[src/rtl/apb_cmd_master_if.sv]
// ----------------------------------------------------------------------------
// apb_cmd_master_if
// Bundles the command/response handshake of apb_cmd_master together with its
// APB segment into a single interface.
//   master modport : the APB master's view (commands in, responses out,
//                    APB request signals out, slave return signals in)
//   slave  modport : the opposite view, used by the fabric/peripheral side
// Signals:
//   cmd_valid/cmd_ready/cmd_addr/cmd_write/cmd_wdata : command port
//   rsp_valid/rsp_rdata/rsp_err                      : one-cycle response
//   psel/penable/paddr/pwrite/pwdata                 : APB request
//   prdata/pready/pslverr                            : per-slave APB return,
//                                                      slave i data at
//                                                      prdata[i*DATA_W +: DATA_W]
// ----------------------------------------------------------------------------
interface apb_cmd_master_if #(
    parameter int ADDR_W     = 32,
    parameter int DATA_W     = 32,
    parameter int NUM_SLAVES = 4
);
    logic                         cmd_valid;
    logic                         cmd_ready;
    logic [ADDR_W-1:0]            cmd_addr;
    logic                         cmd_write;
    logic [DATA_W-1:0]            cmd_wdata;

    logic                         rsp_valid;
    logic [DATA_W-1:0]            rsp_rdata;
    logic                         rsp_err;

    logic [NUM_SLAVES-1:0]        psel;
    logic                         penable;
    logic [ADDR_W-1:0]            paddr;
    logic                         pwrite;
    logic [DATA_W-1:0]            pwdata;
    logic [NUM_SLAVES*DATA_W-1:0] prdata;
    logic [NUM_SLAVES-1:0]        pready;
    logic [NUM_SLAVES-1:0]        pslverr;

    modport master (
        input  cmd_valid, cmd_addr, cmd_write, cmd_wdata,
        output cmd_ready,
        output rsp_valid, rsp_rdata, rsp_err,
        output psel, penable, paddr, pwrite, pwdata,
        input  prdata, pready, pslverr
    );

    modport slave (
        output cmd_valid, cmd_addr, cmd_write, cmd_wdata,
        input  cmd_ready,
        input  rsp_valid, rsp_rdata, rsp_err,
        input  psel, penable, paddr, pwrite, pwdata,
        output prdata, pready, pslverr
    );
endinterface

[src/rtl/apb_cmd_master.sv]
// ----------------------------------------------------------------------------
// apb_cmd_master
// APB master that converts a valid/ready command stream into APB SETUP/ACCESS
// transfers towards NUM_SLAVES slaves. The target slave is decoded from
// cmd_addr[SEL_LSB +: SEL_W]; an index >= NUM_SLAVES completes immediately
// with an error response and never touches the bus. Every transfer produces
// exactly one rsp_valid strobe carrying read data and error status.
//
// Optional feature (compile-time macro APB_TIMEOUT_EN):
//   defined   : an ACCESS phase waiting TIMEOUT cycles without pready is
//               aborted and answered with rsp_err=1.
//   undefined : ACCESS waits for pready indefinitely.
//
// Ports:
//   clk  : clock, rising edge
//   rst  : asynchronous, active-low reset
//   bus  : apb_cmd_master_if.master (command, response and APB signals)
// All interface outputs are registered except cmd_ready, which is high
// exactly while the FSM is IDLE.
// ----------------------------------------------------------------------------
module apb_cmd_master #(
    parameter int ADDR_W     = 32,
    parameter int DATA_W     = 32,
    parameter int NUM_SLAVES = 4,
    parameter int SEL_LSB    = 12,
    parameter int SEL_W      = 4,
    parameter int TIMEOUT    = 16
) (
    input  logic             clk,
    input  logic             rst,
    apb_cmd_master_if.master bus
);

    typedef enum logic [1:0] {
        ST_IDLE   = 2'd0,
        ST_SETUP  = 2'd1,
        ST_ACCESS = 2'd2
    } state_t;

    // Slave count widened by one bit so the index compare cannot overflow.
    localparam logic [SEL_W:0] NUM_SLAVES_CMP = (SEL_W+1)'(NUM_SLAVES);

    state_t                r_state;
    state_t                w_state_nxt;

    logic [NUM_SLAVES-1:0] r_psel;
    logic [NUM_SLAVES-1:0] w_psel_nxt;
    logic                  r_penable;
    logic                  w_penable_nxt;
    logic [ADDR_W-1:0]     r_paddr;
    logic [ADDR_W-1:0]     w_paddr_nxt;
    logic                  r_pwrite;
    logic                  w_pwrite_nxt;
    logic [DATA_W-1:0]     r_pwdata;
    logic [DATA_W-1:0]     w_pwdata_nxt;
    logic                  r_rsp_valid;
    logic                  w_rsp_valid_nxt;
    logic                  r_rsp_err;
    logic                  w_rsp_err_nxt;
    logic [DATA_W-1:0]     r_rsp_rdata;
    logic [DATA_W-1:0]     w_rsp_rdata_nxt;

    logic                  w_accept;
    logic [SEL_W-1:0]      w_idx;
    logic                  w_dec_ok;
    logic [NUM_SLAVES-1:0] w_psel_dec;
    logic                  w_pready_sel;
    logic                  w_pslverr_sel;
    logic [DATA_W-1:0]     w_prdata_sel;
    logic                  w_timeout;

    assign w_accept = bus.cmd_valid & (r_state == ST_IDLE);
    assign w_idx    = bus.cmd_addr[SEL_LSB +: SEL_W];
    assign w_dec_ok = ({1'b0, w_idx} < NUM_SLAVES_CMP);

    // One-hot select for the slave addressed by the incoming command.
    always_comb begin
        w_psel_dec = '0;
        for (int i = 0; i < NUM_SLAVES; i++) begin
            w_psel_dec[i] = (w_idx == SEL_W'(i));
        end
    end

    // Return signals are masked by the registered one-hot psel, so whatever
    // a non-selected slave drives (including X) reads as zero here.
    assign w_pready_sel  = |(bus.pready  & r_psel);
    assign w_pslverr_sel = |(bus.pslverr & r_psel);

    // AND-OR read-data mux over the selected slave's slice.
    always_comb begin
        w_prdata_sel = '0;
        for (int i = 0; i < NUM_SLAVES; i++) begin
            w_prdata_sel = w_prdata_sel | (bus.prdata[i*DATA_W +: DATA_W] & {DATA_W{r_psel[i]}});
        end
    end

`ifdef APB_TIMEOUT_EN
    localparam int CNT_W = $clog2(TIMEOUT + 1);

    logic [CNT_W-1:0] r_wait_cnt;

    // The last permitted wait cycle is the one where TIMEOUT-1 waits have
    // already been counted and pready is still low.
    assign w_timeout = (r_state == ST_ACCESS) && !w_pready_sel &&
                       (r_wait_cnt == CNT_W'(TIMEOUT - 1));

    // Wait-state counter: cleared while entering ACCESS, +1 per wait cycle.
    always_ff @(posedge clk or negedge rst) begin
        if (!rst) begin
            r_wait_cnt <= '0;
        end else if (r_state == ST_SETUP) begin
            r_wait_cnt <= '0;
        end else if ((r_state == ST_ACCESS) && !w_pready_sel) begin
            r_wait_cnt <= r_wait_cnt + CNT_W'(1);
        end else begin
            r_wait_cnt <= r_wait_cnt;
        end
    end
`else
    assign w_timeout = 1'b0;
`endif

    // FSM state register.
    always_ff @(posedge clk or negedge rst) begin
        if (!rst) begin
            r_state <= ST_IDLE;
        end else begin
            r_state <= w_state_nxt;
        end
    end

    // FSM next-state logic; a decode error never leaves IDLE.
    always_comb begin
        w_state_nxt = r_state;
        case (r_state)
            ST_IDLE: begin
                if (w_accept && w_dec_ok) begin
                    w_state_nxt = ST_SETUP;
                end else begin
                    w_state_nxt = ST_IDLE;
                end
            end
            ST_SETUP: begin
                w_state_nxt = ST_ACCESS;
            end
            ST_ACCESS: begin
                if (w_pready_sel || w_timeout) begin
                    w_state_nxt = ST_IDLE;
                end else begin
                    w_state_nxt = ST_ACCESS;
                end
            end
            default: begin
                w_state_nxt = ST_IDLE;
            end
        endcase
    end

    // FSM output logic: next values of the registered bus and response
    // signals. paddr/pwrite/pwdata keep their last value outside accept.
    always_comb begin
        w_psel_nxt      = r_psel;
        w_penable_nxt   = r_penable;
        w_paddr_nxt     = r_paddr;
        w_pwrite_nxt    = r_pwrite;
        w_pwdata_nxt    = r_pwdata;
        w_rsp_valid_nxt = 1'b0;
        w_rsp_err_nxt   = 1'b0;
        w_rsp_rdata_nxt = '0;
        case (r_state)
            ST_IDLE: begin
                if (w_accept) begin
                    w_paddr_nxt  = bus.cmd_addr;
                    w_pwrite_nxt = bus.cmd_write;
                    w_pwdata_nxt = bus.cmd_wdata;
                    if (w_dec_ok) begin
                        w_psel_nxt    = w_psel_dec;
                        w_penable_nxt = 1'b0;
                    end else begin
                        w_psel_nxt      = '0;
                        w_rsp_valid_nxt = 1'b1;
                        w_rsp_err_nxt   = 1'b1;
                    end
                end else begin
                    w_psel_nxt    = '0;
                    w_penable_nxt = 1'b0;
                end
            end
            ST_SETUP: begin
                w_penable_nxt = 1'b1;
            end
            ST_ACCESS: begin
                if (w_pready_sel) begin
                    w_psel_nxt      = '0;
                    w_penable_nxt   = 1'b0;
                    w_rsp_valid_nxt = 1'b1;
                    w_rsp_err_nxt   = w_pslverr_sel;
                    w_rsp_rdata_nxt = r_pwrite ? {DATA_W{1'b0}} : w_prdata_sel;
                end else if (w_timeout) begin
                    w_psel_nxt      = '0;
                    w_penable_nxt   = 1'b0;
                    w_rsp_valid_nxt = 1'b1;
                    w_rsp_err_nxt   = 1'b1;
                end else begin
                    w_rsp_valid_nxt = 1'b0;
                end
            end
            default: begin
                w_psel_nxt    = '0;
                w_penable_nxt = 1'b0;
            end
        endcase
    end

    // Output registers for APB request and response signals.
    always_ff @(posedge clk or negedge rst) begin
        if (!rst) begin
            r_psel      <= '0;
            r_penable   <= 1'b0;
            r_paddr     <= '0;
            r_pwrite    <= 1'b0;
            r_pwdata    <= '0;
            r_rsp_valid <= 1'b0;
            r_rsp_err   <= 1'b0;
            r_rsp_rdata <= '0;
        end else begin
            r_psel      <= w_psel_nxt;
            r_penable   <= w_penable_nxt;
            r_paddr     <= w_paddr_nxt;
            r_pwrite    <= w_pwrite_nxt;
            r_pwdata    <= w_pwdata_nxt;
            r_rsp_valid <= w_rsp_valid_nxt;
            r_rsp_err   <= w_rsp_err_nxt;
            r_rsp_rdata <= w_rsp_rdata_nxt;
        end
    end

    assign bus.cmd_ready = (r_state == ST_IDLE);
    assign bus.psel      = r_psel;
    assign bus.penable   = r_penable;
    assign bus.paddr     = r_paddr;
    assign bus.pwrite    = r_pwrite;
    assign bus.pwdata    = r_pwdata;
    assign bus.rsp_valid = r_rsp_valid;
    assign bus.rsp_err   = r_rsp_err;
    assign bus.rsp_rdata = r_rsp_rdata;

endmodule
[src/flat_wrapper.sv]
// flat-port wrapper written by rule: the top's interface ports become plain ports
module apb_cmd_master_flat 
#(
    parameter int ADDR_W     = 32,
    parameter int DATA_W     = 32,
    parameter int NUM_SLAVES = 4,
    parameter int SEL_LSB    = 12,
    parameter int SEL_W      = 4,
    parameter int TIMEOUT    = 16
)
  (clk, rst, bus_cmd_valid, bus_cmd_addr, bus_cmd_write, bus_cmd_wdata, bus_cmd_ready, bus_rsp_valid, bus_rsp_rdata, bus_rsp_err, bus_psel, bus_penable, bus_paddr, bus_pwrite, bus_pwdata, bus_prdata, bus_pready, bus_pslverr);
  apb_cmd_master_if #(.ADDR_W(ADDR_W), .DATA_W(DATA_W), .NUM_SLAVES(NUM_SLAVES)) bus_i ();
  input  logic clk;
  input  logic rst;
  input wire logic [$bits(bus_i.cmd_valid)-1:0] bus_cmd_valid;
  input wire logic [$bits(bus_i.cmd_addr)-1:0] bus_cmd_addr;
  input wire logic [$bits(bus_i.cmd_write)-1:0] bus_cmd_write;
  input wire logic [$bits(bus_i.cmd_wdata)-1:0] bus_cmd_wdata;
  output wire logic [$bits(bus_i.cmd_ready)-1:0] bus_cmd_ready;
  output wire logic [$bits(bus_i.rsp_valid)-1:0] bus_rsp_valid;
  output wire logic [$bits(bus_i.rsp_rdata)-1:0] bus_rsp_rdata;
  output wire logic [$bits(bus_i.rsp_err)-1:0] bus_rsp_err;
  output wire logic [$bits(bus_i.psel)-1:0] bus_psel;
  output wire logic [$bits(bus_i.penable)-1:0] bus_penable;
  output wire logic [$bits(bus_i.paddr)-1:0] bus_paddr;
  output wire logic [$bits(bus_i.pwrite)-1:0] bus_pwrite;
  output wire logic [$bits(bus_i.pwdata)-1:0] bus_pwdata;
  input wire logic [$bits(bus_i.prdata)-1:0] bus_prdata;
  input wire logic [$bits(bus_i.pready)-1:0] bus_pready;
  input wire logic [$bits(bus_i.pslverr)-1:0] bus_pslverr;
  assign bus_i.cmd_valid = bus_cmd_valid;
  assign bus_i.cmd_addr = bus_cmd_addr;
  assign bus_i.cmd_write = bus_cmd_write;
  assign bus_i.cmd_wdata = bus_cmd_wdata;
  assign bus_cmd_ready = bus_i.cmd_ready;
  assign bus_rsp_valid = bus_i.rsp_valid;
  assign bus_rsp_rdata = bus_i.rsp_rdata;
  assign bus_rsp_err = bus_i.rsp_err;
  assign bus_psel = bus_i.psel;
  assign bus_penable = bus_i.penable;
  assign bus_paddr = bus_i.paddr;
  assign bus_pwrite = bus_i.pwrite;
  assign bus_pwdata = bus_i.pwdata;
  assign bus_i.prdata = bus_prdata;
  assign bus_i.pready = bus_pready;
  assign bus_i.pslverr = bus_pslverr;
  apb_cmd_master #(.ADDR_W(ADDR_W), .DATA_W(DATA_W), .NUM_SLAVES(NUM_SLAVES), .SEL_LSB(SEL_LSB), .SEL_W(SEL_W), .TIMEOUT(TIMEOUT)) u_core (.clk(clk), .rst(rst), .bus(bus_i));
endmodule
[config.mk]
export PLATFORM = ihp-sg13g2
export DESIGN_NAME = apb_cmd_master_flat
export DESIGN_NICKNAME = d
export VERILOG_FILES = /design/src/rtl/apb_cmd_master_if.sv /design/src/rtl/apb_cmd_master.sv /design/src/flat_wrapper.sv
export SDC_FILE = /design/constraint.sdc
export NUM_CORES = 1
export LEC_CHECK = 0
export BUFFER_PORTS_ARGS = -buffer_cell sg13g2_buf_2
export CAP_MARGIN = 30
export CORE_MARGIN = 30
export CORE_UTILIZATION = 49
export CTS_CLUSTER_SIZE = 7
export DETAILED_ROUTE_END_ITERATION = 10
export PLACE_DENSITY = 0.88
export SLEW_MARGIN = 20
export SYNTH_ARGS = -nofsm -noshare
export SYNTH_HDL_FRONTEND = slang
export SYNTH_SLANG_ARGS = --single-unit
[constraint.sdc]
create_clock -name clk -period 3.1 [get_ports clk]
set_clock_uncertainty 0.15 [all_clocks]
set_input_delay 0.465 -clock clk [delete_from_list [all_inputs] [get_ports clk]]
set_output_delay 0.465 -clock clk [all_outputs]
set_load 0.005 [all_outputs]
-- Word level (Yosys, flattened, before mapping)
Index checks and enable logic that the tools add are counted.
- reduce and logical (&&, ||, !) cells: 8
- order comparisons: 1
- muxes and demuxes: 20
- eq/ne operators: 7
- bitwise operators: 11
- operators by type and width (operator ; count):
    bitwise AND 32 bit ; 4
    2-to-1 mux 32 bit ; 3
    OR 32 bit ; 3
    2-to-1 mux 4 bit ; 3
    case mux 4 bit (3 select lines) ; 1
    bitwise AND 4 bit ; 2
    equality test 4 x 2 -> 1 bit, second input constant ; 2
    2-to-1 mux 1 bit ; 8
    OR reduction 4 bit ; 2
    case mux 2 bit (3 select lines) ; 1
    AND reduction 2 bit ; 3
    equality test 4 x 1 -> 1 bit, second input constant ; 1
    zero test 4 bit ; 1
    less-than comparator 4 x 3 -> 1 bit, second input constant ; 1
    case mux 1 bit (2 select lines) ; 2
    inequality test 3 bit, second input constant ; 1
    case mux 1 bit (3 select lines) ; 1
    equality test 2 x 1 -> 1 bit, second input constant ; 1
    equality test 2 bit, second input constant ; 1
    zero test 2 bit ; 1
    2-to-1 mux 2 bit ; 1
    inequality test 2 x 1 -> 1 bit, second input constant ; 1
    bitwise AND 1 bit ; 1
    logical AND 1 bit ; 1
    inverter 1 bit ; 1
- output and inout bits: 105
- flip-flop bits (word level): 106

-- Longest topological paths before layout
Gate-level depths: netlist of run 1.
- depth after elaboration: 7
- depth in mapped cells: 6
- mapped depth without buffers: 3

-- Least setup slack after synthesis of run 1
OpenSTA, ideal clock, no wires.
- path type: input-to-reg
- start: in bus_pready[1]
- end: reg u_core.r_rsp_rdata[11], in the netlist u_core.bus.rsp_rdata[11]
- path slack: 1.794 ns
- data required time: 2.819 ns
- cell stages on the path: 5
- arrival: 1.025 ns
- setup time: 0.131 ns
- cells stage by stage: a22oi_1 a21o_1 buf_8 buf_16 nor3_2
- longest elaborated chain between the ends: 4
- RTL lines (item ; RTL line ; text):
    start: declaration ; flat_wrapper.sv:29 ; input wire logic [$bits(bus_i.pready)-1:0] bus_pready;
    bitwise AND 4 bit ; apb_cmd_master.sv:86 ; assign w_pready_sel = |(bus.pready & r_psel);
    OR reduction 4 bit ; apb_cmd_master.sv:86 ;
    2-to-1 mux 32 bit ; apb_cmd_master.sv:193 ; if (w_pready_sel) begin
    2-to-1 mux 32 bit ; apb_cmd_master.sv:170 ; case (r_state)
    via u_core.w_rsp_rdata_nxt[11] ; apb_cmd_master.sv:61 ; logic [DATA_W-1:0] w_rsp_rdata_nxt;
    end signal: assignment ; apb_cmd_master.sv:234 ; r_rsp_rdata <= w_rsp_rdata_nxt;
    end: declaration ; apb_cmd_master.sv:60 ; logic [DATA_W-1:0] r_rsp_rdata;
The timed path passes the listed nets, and every way through them passes these cells.
A chain may end at the register's enable or synchronous reset.

-- Final worst setup path of run 1
- start: reg u_core.r_psel[2], in the netlist u_core.bus.psel[2]
- end: reg u_core.r_rsp_rdata[1], in the netlist u_core.bus.rsp_rdata[1]
- longest elaborated chain between the ends: 6
- RTL lines (item ; RTL line ; text):
    start: declaration ; apb_cmd_master.sv:46 ; logic [NUM_SLAVES-1:0] r_psel;
    start signal: assignment ; apb_cmd_master.sv:227 ; r_psel <= w_psel_nxt;
    bitwise AND 32 bit ; apb_cmd_master.sv:93 ; w_prdata_sel = w_prdata_sel | (bus.prdata[i*DATA_W +: DATA_W] & {DATA_W{r_psel[i]}});
    OR 32 bit (2 in a row) ; apb_cmd_master.sv:93 ;
    2-to-1 mux 32 bit ; apb_cmd_master.sv:198 ; w_rsp_rdata_nxt = r_pwrite ? {DATA_W{1'b0}} : w_prdata_sel;
    2-to-1 mux 32 bit * ; apb_cmd_master.sv:193 ;
    2-to-1 mux 32 bit * ; apb_cmd_master.sv:170 ;
    via u_core.w_rsp_rdata_nxt[1] ; apb_cmd_master.sv:61 ;
Mark *: on every way through the listed nets, which the timed path passes. The rest lies on a longest branch.

==> results.md, run 1 <==
- YS warnings: 1
- Yosys top cell by area: dfrbpq_1
- Most common cell after layout, fill and taps aside: buf_2
- F_max: 0.579 GHz
- RSZ-0062 raised after global routing: no
- Hold path depth: 1
- Die Height: 193 µm
- Clock transition at path regs: 0.04 ns
- Pins over their fanout limit: 1
- WL final: 27.9 mm
- Slew HR: 87.3%
- CTS Hold Bufs: 0
- Vias in the first global route: 4551
- HPWL Detailed: 24.5 mm
- PortBufs: 308
- XOR/XNOR Fraction of Synth Area: 0%
- Max Cap Viol: 0
- Compound-Gate Fraction of Synth Area: 8.70%
- Initial antenna violation count: 0
- Measured slew at the worst slew-check pin: 0.317 ns
- Startpoint types: register
- Mapped Area: 8730 µm²
- R2r setup slk: 1.37 ns
- Die area: 37400 µm²
- Synth Register Bits: 106
- First-pass GRT wire length: 38.5 mm
- Die Width: 193 µm
- Fin crit share: 55.7%
- Hold Fails Final Rpt: 0
- Via count: 4383
- Reg2Reg Depth: 8
- Skew-Pair Late Insertion Delay: 0.33 ns
- Well tap count: 0
- Hold EP: u_core.bus.pwdata[28]
- Share of layout cells above drive strength 1: 49.2%
- CP bufs+invs: 5
- Most frequent cells in the layout: buf_2, dfrbpq_1, a22oi_1
- Via-per-instance ratio: 6.03
- Clk root buf: buf_4
- Core area: 17600 µm²
- Failing checks: max-fanout violations
- Prevailing post-synth register cell: dfrbpq_1
- Initial cell density of the core: 49.6%
- Arr. time, crit path: 1.78 ns
- Synth cell types: 23
- Top Family by Delay on Critical Path: buffers and inverters
- Metal4 routed WL: 1.10 mm
- P_leak: 0.452 µW
- Postcts setup bufs: 0
- Multi-input gate area: 3070 µm²
- Initial DRC Count: 321
- Slowest CP cell: dfrbpq_1
- Slowest stage delay, CP: 0.23 ns
- Worst path cell trace: buf_1 -> buf_1 -> buf_1 -> buf_1 -> buf_1 -> a22oi_1 -> and2_1 -> nor3_1
- Syn Nets: 576
- Placement Setup Slack: 1.18 ns
- Post-synthesis mux area share: 13.5%
- Tmin final: 1.73 ns
- Max-slew violation count: 0
- Final net count: 927
- Worst EP required: 3.15 ns
- Run status: complete, but fails checks
- Total global routing overflow: 0
- CTS tree: done
- Sequential area share after synthesis: 59.5%
- Metal2 wire length: 16.3 mm
- Setup Crit Path Kind: reg -> reg
- Final setup viols: 0
- Antenna Cells: 0
- Post-synthesis simple-gate area fraction: 13.0%
- RR Endpoint: u_core.bus.rsp_rdata[1]
- # H-tree levels: 4
- CTS max path bufs: 2
- Total CTS buffers: 17
- Clock Sinks: 106
- P&R area growth vs syn: 36.2%
- R2R Path Start: u_core.bus.psel[2]
- Cell Pwr Density: 362 nW/µm²
- Largest family of logic cells by synthesized area: multiplexers
- Worst min path class: reg -> reg
- DRT Pass-1 Iters: 5
- WL/cell: 38.3 µm
- Largest net degree at the start of global routing: 17
- Top post-synthesis cells by area: dfrbpq_1, mux2_1, a22oi_1
- Crit path max fanout: 8
- Cell count after synthesis: 372
- Average size of a mapped cell: 23.5 µm²
- Hold path startpoint: u_core.bus.pwdata[28]
- Std cell rows: 35
- VDD IR max: 2.94 mV
- Final worst slack: 1.37 ns
- Post-CTS Resized: 0
- Critical path endpoint category: register
- Gpl congestion: 0.637
- Total GRT Usage: 9.75%
- Io pins: 309
- Reg area: 5190 µm²
- CP most frequent cell: buf_1
- ANT nets after route: 0
- Area share of the largest cell type after synthesis: 59.5%
- Filler cell count: 802
- Wire length on Metal3: 10.5 mm
- DRC viols: 0
- Setup TNS: 0 ns
-- worst reg2reg max path: stages, from the launching register on --
cell,delay (ns)
dfrbpq_1,0.23
buf_1,0.18
buf_1,0.19
buf_1,0.18
buf_1,0.20
buf_1,0.20
a22oi_1,0.10
and2_1,0.10
nor3_1,0.08
-- logic make-up after synthesis --
group,after synthesis
DFF,106
AOI/OAI and AO/OA,70
buffers and inverters,31
muxes,65
and+or+nand+nor,100
-- state kept, by name, summed over array words and instances, names as in the netlist --
name,cells
u_core.bus.rsp_valid,1
u_core.bus.pwrite,1
u_core.bus.rsp_rdata,32
u_core.bus.rsp_err,1
u_core.bus.penable,1
u_core.r_state,2
u_core.bus.pwdata,32
u_core.bus.psel,4
u_core.bus.paddr,32
-- how the worst max path moves through the flow --
stage / from / to / slack, ns / cells after the start
floorplan: bus_pready[1] / u_core.bus.rsp_rdata[11] / 1.79 / 5
global placement: bus_pready[1] / u_core.bus.rsp_rdata[0] / 1.26 / 6
detailed placement: bus_pready[1] / u_core.bus.rsp_rdata[0] / 1.18 / 6
CTS: u_core.bus.psel[2] / u_core.bus.rsp_rdata[31] / 1.41 / 8
global route: u_core.bus.psel[2] / u_core.bus.rsp_rdata[1] / 1.23 / 8
finish: u_core.bus.psel[2] / u_core.bus.rsp_rdata[1] / 1.37 / 8
-- stage by stage --
stage / utilization (%) / hold slack, ns / power [µW] / instances / area (µm²)
after global placement: 65.2 / 0.158 / 3570 / 704 / 11500
after detailed placement: 65.2 / 0.159 / 3620 / 704 / 11500
after CTS: 67.6 / 0.155 / 4340 / 727 / 11900
after floorplan: - / 0.157 / 3030 / 372 / 8730
after global routing: 67.6 / 0.136 / 4480 / 727 / 11900
final: 67.6 / 0.168 / 4300 / 727 / 11900
-- layout make-up --
class	count	share of cell area (%)
clock buffers	17	3.30
clock inverters	6	0.275
multi-input cells	235	25.9
flip-flops and latches	106	43.7
repair buffers	363	26.9
-- metal layers --
layer	track usage (%)	vias to the layer above	part of all wire, %
Metal5	0	-	0
Metal4	0.156	0	4.0
Metal3	12.8	157	37
Metal2	27.8	2054	59
Metal1	-	2172	-
-- cell usage after synthesis, types with 2 or more instances --
cell,number
buf_2,2
nor2_1,3
mux2_1,65
a22oi_1,68
and2_1,34
buf_16,3
nor2b_1,4
nand2b_1,2
nand2_1,4
buf_1,16
buf_4,5
dfrbpq_1,106
nand4_1,10
nand2_2,2
nand3_1,6
buf_8,5
nor3_1,3
nor3_2,29
-- where the power goes --
group / switching, µW / internal (µW)
Sequential: 152 / 2410
Combinational: 452 / 570
Clock: 321 / 395
No activity file was read; power rests on OpenSTA's default activity.
==> run 2: changes to the inputs <==
--- a/config.mk
+++ b/config.mk
@@ -8,10 +8,10 @@
 export BUFFER_PORTS_ARGS = -buffer_cell sg13g2_buf_2
 export CAP_MARGIN = 30
 export CORE_MARGIN = 30
-export CORE_UTILIZATION = 49
+export CORE_UTILIZATION = 46
 export CTS_CLUSTER_SIZE = 7
 export DETAILED_ROUTE_END_ITERATION = 10
-export PLACE_DENSITY = 0.88
+export PLACE_DENSITY = 0.83
 export SLEW_MARGIN = 20
 export SYNTH_ARGS = -nofsm -noshare
 export SYNTH_HDL_FRONTEND = slang
==> constraint.sdc (replaced) <==
create_clock -name clk -period 1.75 [get_ports clk]
set_clock_uncertainty 0.15 [all_clocks]
set_input_delay 0.2625 -clock clk [delete_from_list [all_inputs] [get_ports clk]]
set_output_delay 0.2625 -clock clk [all_outputs]
set_load 0.005 [all_outputs]
==> results.md, run 2 (same netlist as run 1, synthesis figures left out) <==
- Run status: complete, but fails checks
- Failing checks: max-fanout violations
- Sw Pwr: 1700 µW
- Measured slew at the worst slew-check pin: 0.281 ns
- DRC viols: 0
- Setup TNS: 0 ns
- Hold path startpoint: bus_cmd_valid
- Initial cell density of the core: 46.7%
- Fin crit share: 92.4%
- WL final: 31.1 mm
- Core area: 18700 µm²
- Worst path cell trace: buf_1 -> buf_2 -> buf_1 -> buf_2
- Max-slew violation count: 0
- Combinational power share: 25.0%
- Skew-Pair Late Insertion Delay: 0.33 ns
- Final setup viols: 0
- HPWL Detailed: 24.8 mm
- RSZ-0062 raised after global routing: no
- Postcts setup bufs: 0
- Filler cell count: 788
- Most common cell after layout, fill and taps aside: buf_2
- WL/cell: 39.1 µm
- Worst min path class: in -> reg
- Total GRT Usage: 10.4%
- P&R area growth vs syn: 48.9%
- DRT Pass-1 Iters: 4
- Crit path max fanout: 8
- Max Cap Viol: 0
- Largest net degree at the start of global routing: 17
- Cell Pwr Density: 598 nW/µm²
- Metal4 routed WL: 1.62 mm
- Tmin final: 1.62 ns
- DP Area: 11500 µm²
- Slew HR: 88.8%
- Critical path endpoint category: primary output
- R2r setup slk: 0.33 ns
- CTS tree: done
- R2R Path Start: u_core.bus.psel[0]
- Share of layout cells above drive strength 1: 46.0%
- Vias in the first global route: 4884
- PortBufs: 308
- RR Endpoint: u_core.bus.rsp_rdata[0]
- Reg power frac: 58.6%
- Total global routing overflow: 0
- Startpoint types: register
- Top Family by Delay on Critical Path: buffers and inverters
- Clk root buf: buf_4
- Initial DRC Count: 292
- Clock power share: 16.5%
- CP bufs+invs: 4
- Die Height: 198 µm
- Clock transition at path regs: 0.04 ns
- Initial antenna violation count: 0
- Antenna Cells: 0
- Setup Crit Path Kind: reg -> out
- VDD IR max: 9.44 mV
- Slowest stage delay, CP: 0.22 ns
- Via count: 4715
- Via-per-instance ratio: 5.92
- Std cell rows: 36
- Reg2Reg Depth: 4
- Design area: 13000 µm²
- CTS max path bufs: 2
- Tot Pwr: 7770 µW
- Well tap count: 0
- Most frequent cells in the layout: buf_2, dfrbpq_1, a22oi_1
- Die area: 39100 µm²
- # H-tree levels: 4
- Die Width: 198 µm
- Worst EP required: 1.34 ns
- P_leak: 0.482 µW
- Total CTS buffers: 17
- Arr. time, crit path: 1.20 ns
- Hold path depth: 3
- Hold EP: u_core.bus.psel[1]
- Hold Fails Final Rpt: 0
- First-pass GRT wire length: 43.1 mm
- Total internal power: 6070 µW
- Final net count: 996
- Placement Setup Slack: 0.291 ns
- Io pins: 309
- Gpl congestion: 0.617
- ANT nets after route: 0
- F_max: 0.619 GHz
- Sw Ratio: 21.9%
- Slowest CP cell: dfrbpq_1
- Clock Sinks: 106
- Wire length on Metal3: 10.7 mm
- Pins over their fanout limit: 1
- Final worst slack: 0.133 ns
- Metal2 wire length: 18.8 mm
[run 2: how the worst max path moves through the flow]
stage	from	end	slack [ns]	cells after the start
floorplan	u_core.bus.psel[0]	u_core.bus.rsp_rdata[11]	0.64	6
global placement	bus_pready[3]	u_core.bus.rsp_rdata[31]	0.31	5
detailed placement	bus_pready[3]	u_core.bus.rsp_rdata[0]	0.29	5
CTS	u_core.bus.psel[3]	bus_psel[3]	0.1	4
global route	u_core.bus.psel[3]	bus_psel[3]	0.01	4
finish	u_core.bus.psel[3]	bus_psel[3]	0.13	4
[run 2: final cells by class]
cell class	count	area (µm²)	area share, %
Clock buffer	17	392	3.02
Sequential cell	106	5190	40.0
Timing Repair Buffer	432	4310	33.1
Multi-Input combinational cell	235	3070	23.6
Clock inverter	6	32.7	0.251
[run 2: worst register-to-register path, stage delays in order (launching register included)]
cell and delay, ns:
dfrbpq_1 0.24, a22oi_1 0.27, a21o_1 0.29, buf_1 0.25, nor3_1 0.09
[run 2: layer usage]
| metal | part of all wire (%) | global-route usage (%) | up-vias |
|---|---|---|---|
| Metal3 | 34 | 12.9 | 145 |
| Metal5 | 0 | 0 | - |
| Metal2 | 60 | 29.9 | 2258 |
| Metal4 | 5.2 | 0.929 | 0 |
| Metal1 | - | - | 2312 |
[run 2: power groups by stage]
stage,sequential [µW],clock [µW],combinational [µW]
2_1_floorplan,4520,0,844
3_3_place_gp,4550,0,1800
3_5_place_dp,4570,0,1830
4_1_cts,4540,1300,1940
5_1_grt,4620,1380,2090
6_report,4550,1280,1940
[run 2: per-stage QoR]
step                      std cells  hold WS (ns)  utilization [%]
after floorplan                 372         0.157                -
after global placement          708         0.159             61.6
after detailed placement        708         0.159             61.6
after CTS                       796       0.00688             69.6
after global routing            796       0.00556             69.6
final                           796        0.0271             69.6
[run 2: repair_timing]
item	in CTS	in global routing
setup endpoints to repair	0	1
hold buffers	65	0
endpoints found under the hold margin	66	0
gates resized for setup	0	1
==> run 3: changes to the inputs <==
--- a/config.mk
+++ b/config.mk
@@ -5,13 +5,15 @@
 export SDC_FILE = /design/constraint.sdc
 export NUM_CORES = 1
 export LEC_CHECK = 0
+export ABC_AREA = 1
 export BUFFER_PORTS_ARGS = -buffer_cell sg13g2_buf_2
 export CAP_MARGIN = 30
 export CORE_MARGIN = 30
-export CORE_UTILIZATION = 46
+export CORE_UTILIZATION = 45
 export CTS_CLUSTER_SIZE = 7
 export DETAILED_ROUTE_END_ITERATION = 10
-export PLACE_DENSITY = 0.83
+export PLACE_DENSITY = 0.82
+export REMOVE_ABC_BUFFERS = 1
 export SLEW_MARGIN = 20
 export SYNTH_ARGS = -nofsm -noshare
 export SYNTH_HDL_FRONTEND = slang
==> results.md, run 3 <==
- Max-slew violation count: 0
- Most common cell in the netlist: dfrbpq_1
- Post-synthesis mux area share: 13.4%
- Hold Fails Final Rpt: 0
- Initial DRC Count: 343
- DRC viols: 0
- Wire length on Metal3: 17.4 mm
- # H-tree levels: 4
- Io pins: 309
- Metal2 wire length: 15.1 mm
- Post-synthesis simple-gate area fraction: 9.46%
- Initial cell density of the core: 45.6%
- Clk root buf: buf_4
- Run status: complete, but fails checks
- Total global routing overflow: 0
- PortBufs: 308
- Synth Register Bits: 106
- Final setup viols: 0
- Die Width: 198 µm
- Antenna Cells: 0
- Tot Pwr: 7860 µW
- Prevailing post-synth register cell: dfrbpq_1
- Final net count: 1117
- Most frequent cells in the layout: buf_2, dlygate4sd3_1, dfrbpq_1
- Total CTS buffers: 17
- HPWL Detailed: 24.2 mm
- Share of layout cells above drive strength 1: 37.4%
- Cell Pwr Density: 564 nW/µm²
- Vias in the first global route: 5545
- DRT Pass-1 Iters: 5
- YS warnings: 1
- First-pass GRT wire length: 47.1 mm
- Mapped Area: 8520 µm²
- Filler cell count: 694
- Sequential area share after synthesis: 61.0%
- Average size of a mapped cell: 19.5 µm²
- Worst min path class: in -> reg
- Setup Crit Path Kind: reg -> reg
- P_leak: 0.446 µW
- Fin crit share: 94.9%
- VDD IR max: 18.2 mV
- Commonest cells in the netlist: dfrbpq_1, nand2_1, a21oi_1
- Most common cell after layout, fill and taps aside: buf_2
- Largest net degree at the start of global routing: 17
- Worst EP required: 1.82 ns
- Metal4 routed WL: 1.63 mm
- Clock Sinks: 106
- Die area: 39000 µm²
- Total GRT Usage: 11.3%
- CTS tree: done
- P&R area growth vs syn: 63.6%
- Measured slew at the worst slew-check pin: 0.237 ns
- Max Cap Viol: 0
- WL/cell: 37.2 µm
- Cell count after synthesis: 437
- Largest family of logic cells by synthesized area: multiplexers
- Area share of the largest cell type after synthesis: 61.0%
- XOR/XNOR Fraction of Synth Area: 0%
- Setup TNS: 0 ns
- Via count: 5242
- Die Height: 198 µm
- ANT nets after route: 0
- Synth cell types: 17
- Crit path max fanout: 8
- Clock transition at path regs: 0.04 ns
- Via-per-instance ratio: 5.72
- Startpoint types: register
- Slew HR: 90.5%
- Skew-Pair Late Insertion Delay: 0.34 ns
- Critical path endpoint category: register
- F_max: 0.602 GHz
- CTS max path bufs: 2
- Compound-Gate Fraction of Synth Area: 10.4%
- Top post-synthesis cells by area: dfrbpq_1, mux2_1, nand2_1
- Arr. time, crit path: 1.73 ns
- Yosys top cell by area: dfrbpq_1
- Well tap count: 0
- Failing checks: max-fanout violations
- Tmin final: 1.66 ns
- Gpl congestion: 0.652
- Pins over their fanout limit: 1
- WL final: 34.1 mm
- Initial antenna violation count: 0
- Std cell rows: 36
- Core area: 18700 µm²
run 3: metal layers:
metal | part of all wire (%) | track usage, % | vias up
Metal1 | - | - | 2491
Metal5 | 0 | 0 | -
Metal2 | 44 | 24.7 | 2482
Metal3 | 51 | 20.2 | 269
Metal4 | 4.8 | 0.521 | 0
run 3: timing repair:
item | CTS | global route
gates resized for setup | 0 | 4
hold buffers | 119 | 2
endpoints found under the hold margin | 101 | 2
setup buffers | 0 | 2
setup endpoints to repair | 0 | 20
run 3: kinds of logic (layout without fill, tap and decap cells):
family / after synthesis / count (layout)
AOI/OAI and AO/OA: 98 / 98
buffers and inverters: 63 / 543
muxes: 63 / 63
DFF: 106 / 106
and+or+nand+nor: 107 / 107
run 3: path summary, 6_finish.rpt:
check / startpoint / to / slack [ns] / cells after the start
setup / recovery: u_core.bus.psel[3] / u_core.bus.rsp_rdata[25] / 0.09 / 8
min in group asynchronous: rst / u_core.bus.paddr[30] / 0.38 / 2
hold / removal: bus_prdata[88] / u_core.bus.rsp_rdata[24] / 0.02 / 3
hold reg to reg: u_core.bus.penable / u_core.bus.penable / 0.15 / 2
max in group asynchronous: rst / u_core.bus.paddr[25] / 0.51 / 4
setup reg to reg: u_core.bus.psel[3] / u_core.bus.rsp_rdata[25] / 0.09 / 8
run 3: final cells by class:
| cell class | instances | area (µm²) | area share [%] |
|---|---|---|---|
| Timing Repair Buffer | 480 | 5260 | 37.7 |
| Sequential cell | 106 | 5190 | 37.3 |
| Multi-Input combinational cell | 268 | 2840 | 20.4 |
| Clock buffer | 17 | 392 | 2.81 |
| Inverter | 40 | 218 | 1.56 |
| Clock inverter | 6 | 32.7 | 0.234 |
run 3: worst max-delay path: stages (launching register included):
cell           delay (ns)
dfrbpq_1             0.21
buf_2                0.14
buf_2                0.15
buf_1                0.18
nand2_1              0.12
o21ai_1              0.07
a21oi_1              0.06
a21oi_1              0.09
dlygate4sd3_1        0.38
run 3: where the power goes:
part / total [µW] / switching (µW) / internal [µW]
registers: 4560 / 295 / 4260
logic: 2010 / 842 / 1170
clock network: 1300 / 596 / 701
run 3: metrics by stage:
stage,hold WS (ns),worst slack (ns),cell area [µm²],instances,util (%)
after floorplan,0.123,-0.826,8250,414,-
after global placement,0.129,0.395,11500,771,61.6
after detailed placement,0.132,0.314,11500,771,61.6
after CTS,0.000244,0.0542,13900,913,74.3
after global routing,0.00255,-0.00901,13900,917,74.6
final,0.0178,0.0892,13900,917,74.6
